[config.mk]
export PLATFORM = asap7
export DESIGN_NAME = demux1to2_8bits_reg
export DESIGN_NICKNAME = d
export VERILOG_FILES = /design/src/rtl/demux1to2_8bits_reg.sv
export SDC_FILE = /design/constraint.sdc
export NUM_CORES = 1
export LEC_CHECK = 0
export BUFFER_PORTS_ARGS = -buffer_cell BUFx2_ASAP7_75t_R
export CORE_MARGIN = 0.5
export CORE_UTILIZATION = 57
export CORNER = WC
export DETAILED_ROUTE_END_ITERATION = 12
export HOLD_SLACK_MARGIN = 8.0
export PLACE_DENSITY = 0.86
export SYNTH_ARGS = -nofsm -noshare
export SYNTH_HDL_FRONTEND = slang
export SYNTH_SLANG_ARGS = --single-unit
[constraint.sdc]
# times in ps, capacitances in fF
create_clock -name clk -period 900 [get_ports clk]
set_clock_uncertainty 15 [all_clocks]
set_input_delay 45 -clock clk [delete_from_list [all_inputs] [get_ports clk]]
set_output_delay 45 -clock clk [all_outputs]
set_load 5 [all_outputs]
[src/rtl/demux1to2_8bits_reg.sv]
// Registered 1-to-2 operand demultiplexer for the sign calculator.
// It steers an incoming byte stream into operand slots A/B, either manually by sel or as an auto-filled pair.
module demux1to2_8bits_reg #(
  parameter int WIDTH = 8,
  parameter int CNT_W = 8
) (
  input  logic             clk,
  input  logic             rst,
  input  logic [WIDTH-1:0] din,
  input  logic             din_valid,
  output logic             din_ready,
  input  logic             sel,
  input  logic             auto_mode,
  output logic [WIDTH-1:0] y0,
  output logic [WIDTH-1:0] y1,
  output logic             y0_valid,
  output logic             y1_valid,
  input  logic             y0_ack,
  input  logic             y1_ack,
  output logic             pair_valid,
  input  logic             pair_ack,
  output logic [CNT_W-1:0] pair_count
);

  typedef enum logic [1:0] {
    FILL_A = 2'd0,
    FILL_B = 2'd1,
    PAIR   = 2'd2
  } state_t;

  state_t state, state_next;
  logic   mode_q;
  logic   wr0, wr1, clr0, clr1, release_pair, idle;

  assign pair_valid = (state == PAIR);
  assign idle       = (state == FILL_A) && !y0_valid && !y1_valid;

  always_ff @(posedge clk or posedge rst) begin
    if (rst) begin
      state <= FILL_A;
    end else begin
      state <= state_next;
    end
  end

  // Manual mode pins the FSM at FILL_A so a later switch to auto always starts from slot A.
  always_comb begin
    state_next   = state;
    din_ready    = 1'b0;
    wr0          = 1'b0;
    wr1          = 1'b0;
    clr0         = 1'b0;
    clr1         = 1'b0;
    release_pair = 1'b0;
    if (!mode_q) begin
      state_next = FILL_A;
      din_ready  = sel ? !y1_valid : !y0_valid;
      wr0        = din_valid && !sel && !y0_valid;
      wr1        = din_valid &&  sel && !y1_valid;
      clr0       = y0_ack && y0_valid;
      clr1       = y1_ack && y1_valid;
    end else begin
      case (state)
        FILL_A: begin
          din_ready = !y0_valid;
          wr0       = din_valid && !y0_valid;
          if (wr0) state_next = FILL_B;
        end
        FILL_B: begin
          din_ready = !y1_valid;
          wr1       = din_valid && !y1_valid;
          if (wr1) state_next = PAIR;
        end
        PAIR: begin
          if (pair_ack) begin
            release_pair = 1'b1;
            clr0         = 1'b1;
            clr1         = 1'b1;
            state_next   = FILL_A;
          end
        end
        default: state_next = FILL_A;
      endcase
    end
  end

  // A slot is only written while empty, so write and release never collide on the same slot.
  always_ff @(posedge clk or posedge rst) begin
    if (rst) begin
      y0         <= '0;
      y1         <= '0;
      y0_valid   <= 1'b0;
      y1_valid   <= 1'b0;
      pair_count <= '0;
      mode_q     <= 1'b0;
    end else begin
      if (wr0) begin
        y0       <= din;
        y0_valid <= 1'b1;
      end else if (clr0) begin
        y0_valid <= 1'b0;
      end
      if (wr1) begin
        y1       <= din;
        y1_valid <= 1'b1;
      end else if (clr1) begin
        y1_valid <= 1'b0;
      end
      if (release_pair) pair_count <= pair_count + 1'b1;
      if (idle) mode_q <= auto_mode;
    end
  end

endmodule
# Yosys cells after proc, flatten, opt, wreduce, memory -nomap -nowiden
# Cells that the tools add are included.
dict set report classes {
  n_eq_ne 5
  mux 21
  add_sub_neg 1
  reduce_logical 17
}
# operator count
set op_table {}
lappend op_table {{1-bit 2-to-1 mux} 15}
lappend op_table {{1-bit logical AND} 10}
lappend op_table {{8-bit by 1-bit adder with 8-bit output, second input constant} 1}
lappend op_table {{2-bit 2-to-1 mux} 4}
lappend op_table {{3-bit != test, second input constant} 2}
lappend op_table {{2-bit one-hot mux with 3 select lines} 1}
lappend op_table {{2-bit nonzero test} 2}
lappend op_table {{1-bit zero test} 3}
lappend op_table {{3-bit by 2-bit != test with 1-bit output, second input constant} 1}
lappend op_table {{3-bit AND reduction} 1}
lappend op_table {{2-bit by 1-bit equality test with 1-bit output, second input constant} 1}
lappend op_table {{2-bit equality test, second input constant} 1}
lappend op_table {{2-bit zero test} 1}
lappend op_table {{1-bit one-hot mux with 2 select lines} 1}
dict set report word_totals {
  word_cells 51
  ff_bits 29
  inputBits 16
  output_inout_bits 28
}

# Logic depth before layout (Yosys ltp)
# Gate-level depths: netlist of run 1.
dict set report depth {
  ltp_word 5
  ltp_mapped 6
  ltp_nobuf 4
}

# Least setup slack after synthesis of run 1
# No wires, ideal clock.
dict set report synth_path {
  path_kind {reg2reg}
  start {reg state[0]}
  end {reg pair_count[7]}
  setup_time_ps 39.8
  path_buffers 1
  slack_ps 497.7
  required_ps 845.2
  arrival_time_ps 347.5
  path_stages_with_launch 6
  period_less_slack_ps 402.3
  cell_sequence {DFFASRHQNx1 -> INVx2 -> OR5x1 -> BUFx3 -> OR5x1 -> XNOR2x1}
}
dict set report synth_via {
  elab_chain_cells 3
}
# item line_no
set synth_lines {}
lappend synth_lines {{start: declaration} 31} ;# state_t state, state_next;
lappend synth_lines {{start signal: assignment} 42} ;# state <= state_next;
lappend synth_lines {{2-bit equality test} 63} ;# case (state)
lappend synth_lines {{1-bit 2-to-1 mux} 63}
lappend synth_lines {{1-bit 2-to-1 mux} 55} ;# if (!mode_q) begin
lappend synth_lines {{end signal: assignment} 109} ;# if (release_pair) pair_count <= pair_count + 1'b1;
lappend synth_lines {{end: declaration} 22} ;# output logic [CNT_W-1:0] pair_count
# Every way passes these cells.
# A chain may end at the register's enable or synchronous reset.

# Final worst setup path of run 1
dict set report layout_path {
  start {reg state[0]}
  end {out din_ready}
}
dict set report layout_via {
  elab_chain_cells 3
  word_cells_on_any_way 4
  classes_between {eq/ne: 1; mux: 2; reduce/logical: 1}
}
# item line_no
set layout_lines {}
lappend layout_lines {{2-bit by 1-bit equality test with 1-bit output / 2-bit zero test (equally long branches)} 63}
lappend layout_lines {{1-bit one-hot mux with 2 select lines *} 63}
lappend layout_lines {{1-bit 2-to-1 mux *} 55}
lappend layout_lines {{end: declaration} 11} ;# output logic din_ready,
# Every way passes the cells marked *; elsewhere a longest branch is shown, timed or not.

==> results of run 1 <==
## cells by family after synthesis
logic type / count (synthesis) / synth area share (%)
and+or+nand+nor: 32 / 13.61
DFF: 29 / 51.05
xor gates and xnor gates: 6 / 4.604
other: 1 / 0.2031
AOI/OAI and AO/OA: 38 / 21.87
buffers and inverters: 38 / 8.666
## metal layers
layer / vias up / part of all wire [%] / track usage (%)
M1: 607 / - / -
M2: 836 / 35 / 24.72
M3: 123 / 49 / 20.61
M4: 32 / 11 / 3.013
M5: 0 / 5.1 / 5.156
M6: 0 / 0 / 0
M7: - / 0 / 0
## final cells by class
cell class	instances	area, µm²	area share, %
multi-input cells	76	8.631	30.64
repair buffers	54	3.937	13.98
tie cells	29	1.268	4.503
inverters	33	1.473	5.228
well taps	44	1.283	4.555
clock buffers	8	0.5832	2.070
flip-flops and latches	29	10.99	39.03
## cell usage after synthesis
cell | count | area share (%)
OR3x1 | 12 | 4.9
AOI21x1 | 8 | 4.3
AO21x1 | 6 | 2.4
XNOR2x1 | 2 | 1.6
XNOR2x2 | 4 | 3.0
DFFASRHQNx1 | 29 | 51
NAND2x1 | 4 | 1.6
NOR2x1 | 1 | 0.41
OAI21x1 | 4 | 2.2
INVx1 | 32 | 6.5
OR4x1 | 2 | 0.95
OR5x1 | 3 | 1.6
OA31x2 | 1 | 1.0
AND3x1 | 4 | 1.6
INVx2 | 1 | 0.27
AOI211x1 | 8 | 6.5
OAI22x1 | 1 | 0.68
TIEHIx1 | 1 | 0.20
AND2x2 | 5 | 2.0
BUFx3 | 3 | 1.2
AND4x1 | 1 | 0.47
BUFx2 | 2 | 0.68
OA21x2 | 10 | 4.7
## what timing repair did
action / CTS / global route
resized for setup: 0 / 0
endpoints found under the hold margin: 39 / 0
hold buffers: 11 / 0
## how the worst max path moves through the flow
| stage | slack, ps | start | to |
|---|---|---|---|
| floorplan | 498 | state[0]$_DFFE_PP0P_ | pair_count[7]$_DFFE_PP0P_ |
| global placement | 486 | mode_q$_DFFE_PP0P_ | y0[5]$_DFFE_PP0P_ |
| detailed placement | 474 | state[1]$_DFFE_PP0P_ | y0[2]$_DFFE_PP0P_ |
| CTS | 443 | state[0]$_DFFE_PP0P_ | din_ready |
| global route | 431 | state[0]$_DFFE_PP0P_ | din_ready |
| finish | 443 | state[0]$_DFFE_PP0P_ | din_ready |
## power groups by stage
stage                     Clock, mW  Combinational (mW)  Sequential, mW
after detailed placement          0              0.0876          0.0625
after global routing         0.0173              0.0920          0.0627
after CTS                    0.0164              0.0884          0.0616
after floorplan                   0              0.0715          0.0596
final                        0.0162              0.0882          0.0618
after global placement            0              0.0863          0.0620
## stage by stage
stage	worst slack [ps]	cell area, µm²	instances	utilization [%]
6_report	442.7	28.17	273	77.72
5_1_grt	431.0	28.17	273	77.72
4_1_cts	442.5	28.17	273	77.72
3_5_place_dp	473.6	26.78	254	73.89
3_3_place_gp	486.1	26.78	254	73.89
2_1_floorplan	497.7	22.76	172	-
## registers in the layout, indices dropped and copies added (netlist names)
register    flops
mode_q          1
state           2
pair_count      8
y1              8
y0_valid        1
y0              8
y1_valid        1
## worst max-delay path, cell delays in order (launching register included)
cell,delay [ps]
DFFASRHQNx1,134
AND2x2,51
AO21x1,34
AND3x1,27
AO21x1,34
BUFx2,43
==> results.json, run 1 <==
{
  "cts_tree": "done",
  "final_common_cell": "BUFx2",
  "wl_per_cell_um": 1.429,
  "grt_pass1_vias": 1559,
  "syn_avg_cell_area_um2": 0.1495,
  "clock_latency_ps": 72,
  "start_util_pct": 59.41,
  "min_from": "din[0]",
  "final_cell_mix": "BUFx2 (62), INVx1 (31), DFFASRHQNx1 (29), TIEHIx1 (29), OR3x1 (12)",
  "power.density_nw_per_um2": 5899,
  "cts_made_buffers": 5,
  "switchingPower_uw": 74.73,
  "drt-m2-wl_um": 135,
  "synth_seq_cells": 29,
  "postCtsSetupBuffers": 0,
  "start_kind": "register",
  "p_comb_share_pct": 53.1,
  "drive_gt1_share_pct": 36.68,
  "die-height_um": 7.146,
  "r2r-start": "state[0]$_DFFE_PP0P_",
  "grt_max_degree": 30,
  "die_area_um2": 51.07,
  "holdWs_ps": 12.86,
  "first_pass_iters": 2,
  "nets": 244,
  "r2r_slack_ps": 465,
  "path_class": "reg -> out",
  "diodes": 0,
  "synth_cells": 144,
  "fmax_ghz": 2.187,
  "min-delay-path-class": "in -> reg",
  "io_pins": 44,
  "peakVddDrop_mv": 1.915,
  "yosysWarnings": 1,
  "via_count": 1598,
  "clock_path_buffers": 2,
  "timing.rr.end": "y0[5]$_DFFE_PP0P_",
  "syn2layout_area_growth_pct": 30.80,
  "grt_pass1_wl_um": 673,
  "p_leak_nw": 233.5,
  "fill_cells": 190,
  "drt_iter0_drc": 8,
  "core-area_um2": 36.25,
  "clk_pin_slew_ps": 40,
  "track_usage_pct": 10.79,
  "end_kind": "output port",
  "io_buffers": 43,
  "cts_num_sinks": 29,
  "rsz0062_at_grt": "no",
  "intPower_uw": 91.19,
  "slew_headroom_pct": 40.52,
  "drv_cap": 0,
  "wl_m3_um": 191,
  "cp.arrival_ps": 397,
  "status": "completed",
  "overflow": 0,
  "clock_power_share_pct": 9.7,
  "ys_seq_area_share_pct": 51.05,
  "p_seq_share_pct": 37.2,
  "post_synth_num_cell_types": 23,
  "switching_share_pct": 44.98,
  "slew_violations": 0,
  "min_period_over_period_pct": 50.81,
  "reg2reg_depth": 4,
  "wl_um": 390,
  "final-setup-viol-count": 0,
  "timing.final.crit_period_ps": 457.3,
  "wl_m4_um": 42,
  "drc": 0,
  "crit_required_ps": 840,
  "h-tree-depth": 2,
  "rows": 22,
  "worstMarginPinSlew_ps": 190.3,
  "hold_path_depth": 4,
  "synth_area_um2": 21.54,
  "die_w_um": 7.146,
  "place_hpwl_um": 305.1,
  "finalPower_uw": 166.2,
  "hold_viol_final": 0,
  "vias_per_cell": 5.853,
  "clock-root-buffer": "BUFx2",
  "hold_path_end": "y0[0]$_DFFE_PP0P_",
  "tns_ps": 0,
  "final_antenna_net_count": 0,
  "globalplace.congestion": 0.5161,
  "cp_max_fo": 7
}
No activity file was read; power rests on OpenSTA's default activity.
==> inputs of run 2 (changes only) <==
--- a/config.mk
+++ b/config.mk
@@ -7,11 +7,11 @@
 export LEC_CHECK = 0
 export BUFFER_PORTS_ARGS = -buffer_cell BUFx2_ASAP7_75t_R
 export CORE_MARGIN = 0.5
-export CORE_UTILIZATION = 57
+export CORE_UTILIZATION = 53
 export CORNER = WC
 export DETAILED_ROUTE_END_ITERATION = 12
 export HOLD_SLACK_MARGIN = 8.0
-export PLACE_DENSITY = 0.86
+export PLACE_DENSITY = 0.81
 export SYNTH_ARGS = -nofsm -noshare
 export SYNTH_HDL_FRONTEND = slang
 export SYNTH_SLANG_ARGS = --single-unit
==> constraint.sdc (replaced) <==
# times in ps, capacitances in fF
create_clock -name clk -period 450 [get_ports clk]
set_clock_uncertainty 15 [all_clocks]
set_input_delay 22.5 -clock clk [delete_from_list [all_inputs] [get_ports clk]]
set_output_delay 22.5 -clock clk [all_outputs]
set_load 5 [all_outputs]
==> run 2 against run 1 <==
Against the previous run:
- utilization is 0.27 points lower
- flip-flop and latch count stayed put
- cell count is 10% higher
- sequential share of layout area is 2.8 points lower
- count of clock-buffer cells in the layout stayed put
- critical endpoint unchanged
- critical path type unchanged
- sequential power is 96% higher
- largest cell class unchanged
- non-clock buffer count is 26 higher
==> results.json, run 2 (synthesis results as in run 1) <==
{
  "min_period_over_period_pct": 97.35,
  "intPower_uw": 202.2,
  "final_cells": 301,
  "nets": 270,
  "reg2reg_depth": 6,
  "clock_latency_ps": 75,
  "io_pins": 44,
  "cp_max_fo": 6,
  "via_count": 1751,
  "end_kind": "output port",
  "hold_path_depth": 4,
  "hold_viol_final": 0,
  "crit_required_ps": 413,
  "slew_violations": 0,
  "final_common_cell": "BUFx2",
  "clock_power_share_pct": 12.6,
  "p_leak_nw": 268.4,
  "cts_num_sinks": 29,
  "worstSetupStartpoint": "state[0]$_DFFE_PP0P_",
  "overflow": 0,
  "drv_cap": 0,
  "path_class": "reg -> out",
  "grt_max_degree": 30,
  "fmax_ghz": 2.283,
  "wl_um": 477,
  "post_cts_resized": 0,
  "wl_per_cell_um": 1.585,
  "h-tree-depth": 2,
  "place_hpwl_um": 320,
  "p_seq_share_pct": 33.7,
  "clk_pin_slew_ps": 44,
  "final_cell_mix": "BUFx2 (86), INVx1 (31), DFFASRHQNx1 (29), TIEHIx1 (29), OR3x1 (12)",
  "slew_headroom_pct": 39.61,
  "track_usage_pct": 11.96,
  "drc": 0,
  "peakVddDrop_mv": 4.368,
  "min_from": "din_valid",
  "tns_ps": 0,
  "switching_share_pct": 43.75,
  "worstMarginPinSlew_ps": 193.2,
  "first_pass_iters": 2,
  "clock-root-buffer": "BUFx2",
  "final-setup-viol-count": 0,
  "min-delay-path-class": "in -> reg",
  "die_w_um": 7.374,
  "start_kind": "register",
  "r2r-start": "state[1]$_DFFE_PP0P_",
  "top_regs": "pair_count x8, y0 x8, y1 x8",
  "p_comb_share_pct": 53.7,
  "grt_pass1_wl_um": 753,
  "final_antenna_net_count": 0,
  "cp.arrival_ps": 401,
  "power.density_nw_per_um2": 11850,
  "rsz0062_at_grt": "no",
  "vias_per_cell": 5.817,
  "syn2layout_area_growth_pct": 41.09,
  "switchingPower_uw": 157.5,
  "cts_tree": "done",
  "rows": 23,
  "cts_made_buffers": 5,
  "globalplace.congestion": 0.4877,
  "diodes": 0,
  "grt_pass1_vias": 1701,
  "clock_path_buffers": 2,
  "drive_gt1_share_pct": 43.14,
  "timing.final.crit_period_ps": 438.1,
  "start_util_pct": 54.89,
  "io_buffers": 43,
  "die-height_um": 7.374,
  "drt_iter0_drc": 27,
  "core-area_um2": 39.23,
  "die_area_um2": 54.38,
  "status": "completed",
  "numPlacedInstances": 261
}
[run 2: cell types whose count changed in the layout (fill, tap and decap cells not counted), sizes merged]
cell,before,now
BUF,62,88
[run 2: worst max-delay path, stage by stage (launching register included)]
cell	delay (ps)
DFFASRHQNx1	106
BUFx2	51
AND2x2	35
AO21x1	32
AND3x1	26
AO21x1	32
BUFx2	41
[run 2: power groups by stage]
stage / registers [mW] / logic [mW] / clock network, mW
after detailed placement: 0.122 / 0.183 / 0
after global routing: 0.122 / 0.200 / 0.0471
final: 0.121 / 0.193 / 0.0453
after CTS: 0.120 / 0.191 / 0.0452
after global placement: 0.121 / 0.180 / 0
after floorplan: 0.119 / 0.143 / 0
[run 2: path summary, 6_finish.rpt]
path	end	slack (ps)
worst min-delay path	state[0]$_DFFE_PP0P_	16
worst max-delay path	din_ready	12
worst max register to register	y0[7]$_DFFE_PP0P_	27
min in group asynchronous	pair_count[4]$_DFFE_PP0P_	26
max in group asynchronous	y1[2]$_DFFE_PP0P_	343
worst min register to register	y0[2]$_DFFE_PP0P_	69
[run 2: timing repair]
action / in CTS / in global routing
hold buffers: 31 / 0
setup buffers: 0 / 1
setup endpoints to repair: 0 / 1
hold endpoints to repair: 50 / 0
[run 2: area by class of cell]
class                   instances  area, µm²
flip-flops and latches         29      10.99
fillers                       182      8.850
repair buffers                 80      5.832
inverters                      33      1.473
tie cells                      29      1.268
well taps                      46      1.341
multi-input cells              76      8.631
clock buffers                   8     0.8456
[run 2: per-stage QoR]
stage	util [%]	area [µm²]	hold slack (ps)	setup slack [ps]	power, mW
3_5_place_dp	69.34	27.21	49.10	68.09	0.3050
3_3_place_gp	69.34	27.21	47.46	77.07	0.3008
2_1_floorplan	-	22.76	17.73	47.68	0.2619
4_1_cts	77.26	30.31	13.44	10.39	0.3568
5_1_grt	77.44	30.38	12.69	5.658	0.3691
6_report	77.44	30.38	15.90	11.91	0.3599
[run 2: metal layers]
| metal | vias to the layer above | routed length [µm] | part of all wire (%) | GRT usage (%) |
|---|---|---|---|---|
| M5 | 0 | 24 | 5.0 | 4.790 |
| M4 | 32 | 44 | 9.2 | 3.713 |
| M6 | 0 | 0 | 0 | 0 |
| M3 | 130 | 260 | 55 | 26.99 |
| M2 | 930 | 147 | 31 | 22.80 |
| M1 | 659 | - | - | - |
| M7 | - | 0 | 0 | 0 |
==> inputs of run 3 (changes only) <==
--- a/config.mk
+++ b/config.mk
@@ -7,11 +7,12 @@
 export LEC_CHECK = 0
 export BUFFER_PORTS_ARGS = -buffer_cell BUFx2_ASAP7_75t_R
 export CORE_MARGIN = 0.5
-export CORE_UTILIZATION = 53
+export CORE_UTILIZATION = 55
 export CORNER = WC
+export CTS_BUF_LIST = BUFx4_ASAP7_75t_R BUFx8_ASAP7_75t_R
 export DETAILED_ROUTE_END_ITERATION = 12
 export HOLD_SLACK_MARGIN = 8.0
-export PLACE_DENSITY = 0.81
+export PLACE_DENSITY = 0.83
 export SYNTH_ARGS = -nofsm -noshare
 export SYNTH_HDL_FRONTEND = slang
 export SYNTH_SLANG_ARGS = --single-unit
==> run 3 against run 2 <==
Against the previous run:
- first-iteration DRC count fell by 63%
- critical path type unchanged
- final area fell by 0.72%
- flip-flop and latch count did not move
- critical endpoint unchanged
- die area fell by 3.1%
- critical path depth did not move
- largest cell class unchanged
==> results.json, run 3 (synthesis results as in run 1) <==
{
  "status": "completed",
  "r2r-start": "mode_q$_DFFE_PP0P_",
  "placed_cell_area_um2": 27.21,
  "peakVddDrop_mv": 4.425,
  "diodes": 0,
  "drc": 0,
  "clock_path_buffers": 2,
  "start_kind": "register",
  "cts_tree": "done",
  "crit_required_ps": 413,
  "timing.final.crit_period_ps": 439.0,
  "path_class": "reg -> out",
  "r2r_slack_ps": 52,
  "clock-root-buffer": "BUFx4",
  "final_antenna_net_count": 0,
  "wl_per_cell_um": 1.418,
  "syn2layout_area_growth_pct": 40.08,
  "end_kind": "output port",
  "core-area_um2": 38.56,
  "top_regs": "pair_count x8, y0 x8, y1 x8",
  "io_pins": 44,
  "slew_violations": 0,
  "holdWs_ps": 16.23,
  "io_buffers": 43,
  "drt_iter0_drc": 10,
  "final-setup-viol-count": 0,
  "vias_per_cell": 5.754,
  "hold_path_end": "y0[3]$_DFFE_PP0P_",
  "drt-m2-wl_um": 147,
  "cp_max_fo": 6,
  "die-height_um": 7.257,
  "nets": 266,
  "wl_m4_um": 35,
  "seq_area_um2": 10.99,
  "grt_pass1_wl_um": 696,
  "fin_ws_ps": 11.02,
  "first_pass_iters": 2,
  "p_leak_nw": 263.0,
  "via_count": 1709,
  "place_ws_ps": 66.74,
  "min-delay-path-class": "in -> reg",
  "drive_gt1_share_pct": 42.23,
  "die_w_um": 7.257,
  "routed.top_layer": "M5",
  "min_period_over_period_pct": 97.55,
  "wl_um": 421,
  "fill_cells": 188,
  "clk_pin_slew_ps": 29,
  "tns_ps": 0,
  "cp.arrival_ps": 401,
  "numPlacedInstances": 261,
  "overflow": 0,
  "timing.rr.end": "y0_valid$_DFFE_PP0P_",
  "grt_pass1_vias": 1620,
  "start_util_pct": 55.84,
  "drv_cap": 0,
  "h-tree-depth": 2,
  "slew_headroom_pct": 39.06,
  "die_area_um2": 52.66,
  "track_usage_pct": 11.08,
  "hold_path_depth": 5,
  "final_cells": 297,
  "multiInputGateArea_um2": 8.631,
  "clock_latency_ps": 77,
  "rows": 23,
  "post_cts_resized": 0,
  "rsz0062_at_grt": "no",
  "worstMarginPinSlew_ps": 195.0,
  "reg2reg_depth": 5,
  "place_hpwl_um": 302.6,
  "fmax_ghz": 2.278,
  "power.density_nw_per_um2": 11860,
  "hold_viol_final": 0,
  "wl_m3_um": 219,
  "min_from": "din[3]",
  "final_common_cell": "BUFx2",
  "final_cell_area_um2": 30.17,
  "globalplace.congestion": 0.5331,
  "cts_made_buffers": 5,
  "final_cell_mix": "BUFx2 (76), INVx1 (31), DFFASRHQNx1 (29), TIEHIx1 (29), OR3x1 (12)",
  "cts_num_sinks": 29,
  "grt_max_degree": 30
}
==> run 3: layer usage <==
metal,track usage [%],vias up
M1,-,653
M2,23.98,913
M3,22.62,114
M4,3.287,29
M5,4.795,0
M6,0,0
M7,0,-
==> run 3: area by class of cell <==
| class | instances | share of cell area [%] |
|---|---|---|
| clock buffers | 7 | 2.852 |
| clock inverters | 1 | 0.1933 |
| inverters | 33 | 4.882 |
| multi-input cells | 76 | 28.61 |
| flip-flops and latches | 29 | 36.44 |
| well taps | 46 | 4.447 |
| tie cells | 29 | 4.205 |
| repair buffers | 76 | 18.37 |
==> run 3: what timing repair did <==
item                      in CTS  in global routing
setup buffers                  0                  0
hold buffers                  28                  0
hold endpoints to repair      50                  0
==> run 3: stage by stage <==
step	total power [mW]	util, %
3_3_place_gp	0.3012	70.55
6_report	0.3579	78.22
2_1_floorplan	0.2619	-
4_1_cts	0.3577	78.22
3_5_place_dp	0.3048	70.55
5_1_grt	0.3686	78.22
==> run 3: power breakdown <==
part	switching [mW]	total [mW]	internal [mW]
sequential	0.0201	0.120	0.0999
clock	0.0202	0.0479	0.0277
combinational	0.114	0.190	0.0754
==> run 3: worst max path at each step <==
stage | from | endpoint | slack [ps]
final | state[0]$_DFFE_PP0P_ | din_ready | 11
after global placement | state[0]$_DFFE_PP0P_ | pair_count[7]$_DFFE_PP0P_ | 73
after floorplan | state[0]$_DFFE_PP0P_ | pair_count[7]$_DFFE_PP0P_ | 48
after detailed placement | state[0]$_DFFE_PP0P_ | pair_count[7]$_DFFE_PP0P_ | 67
after global routing | state[0]$_DFFE_PP0P_ | din_ready | 0.7
after CTS | state[0]$_DFFE_PP0P_ | din_ready | 13
==> run 3: worst max-delay path: stages (launching register included) <==
cell and delay (ps):
DFFASRHQNx1 103, BUFx2 51, AND2x2 35, AO21x1 33, AND3x1 27, AO21x1 33
BUFx2 42
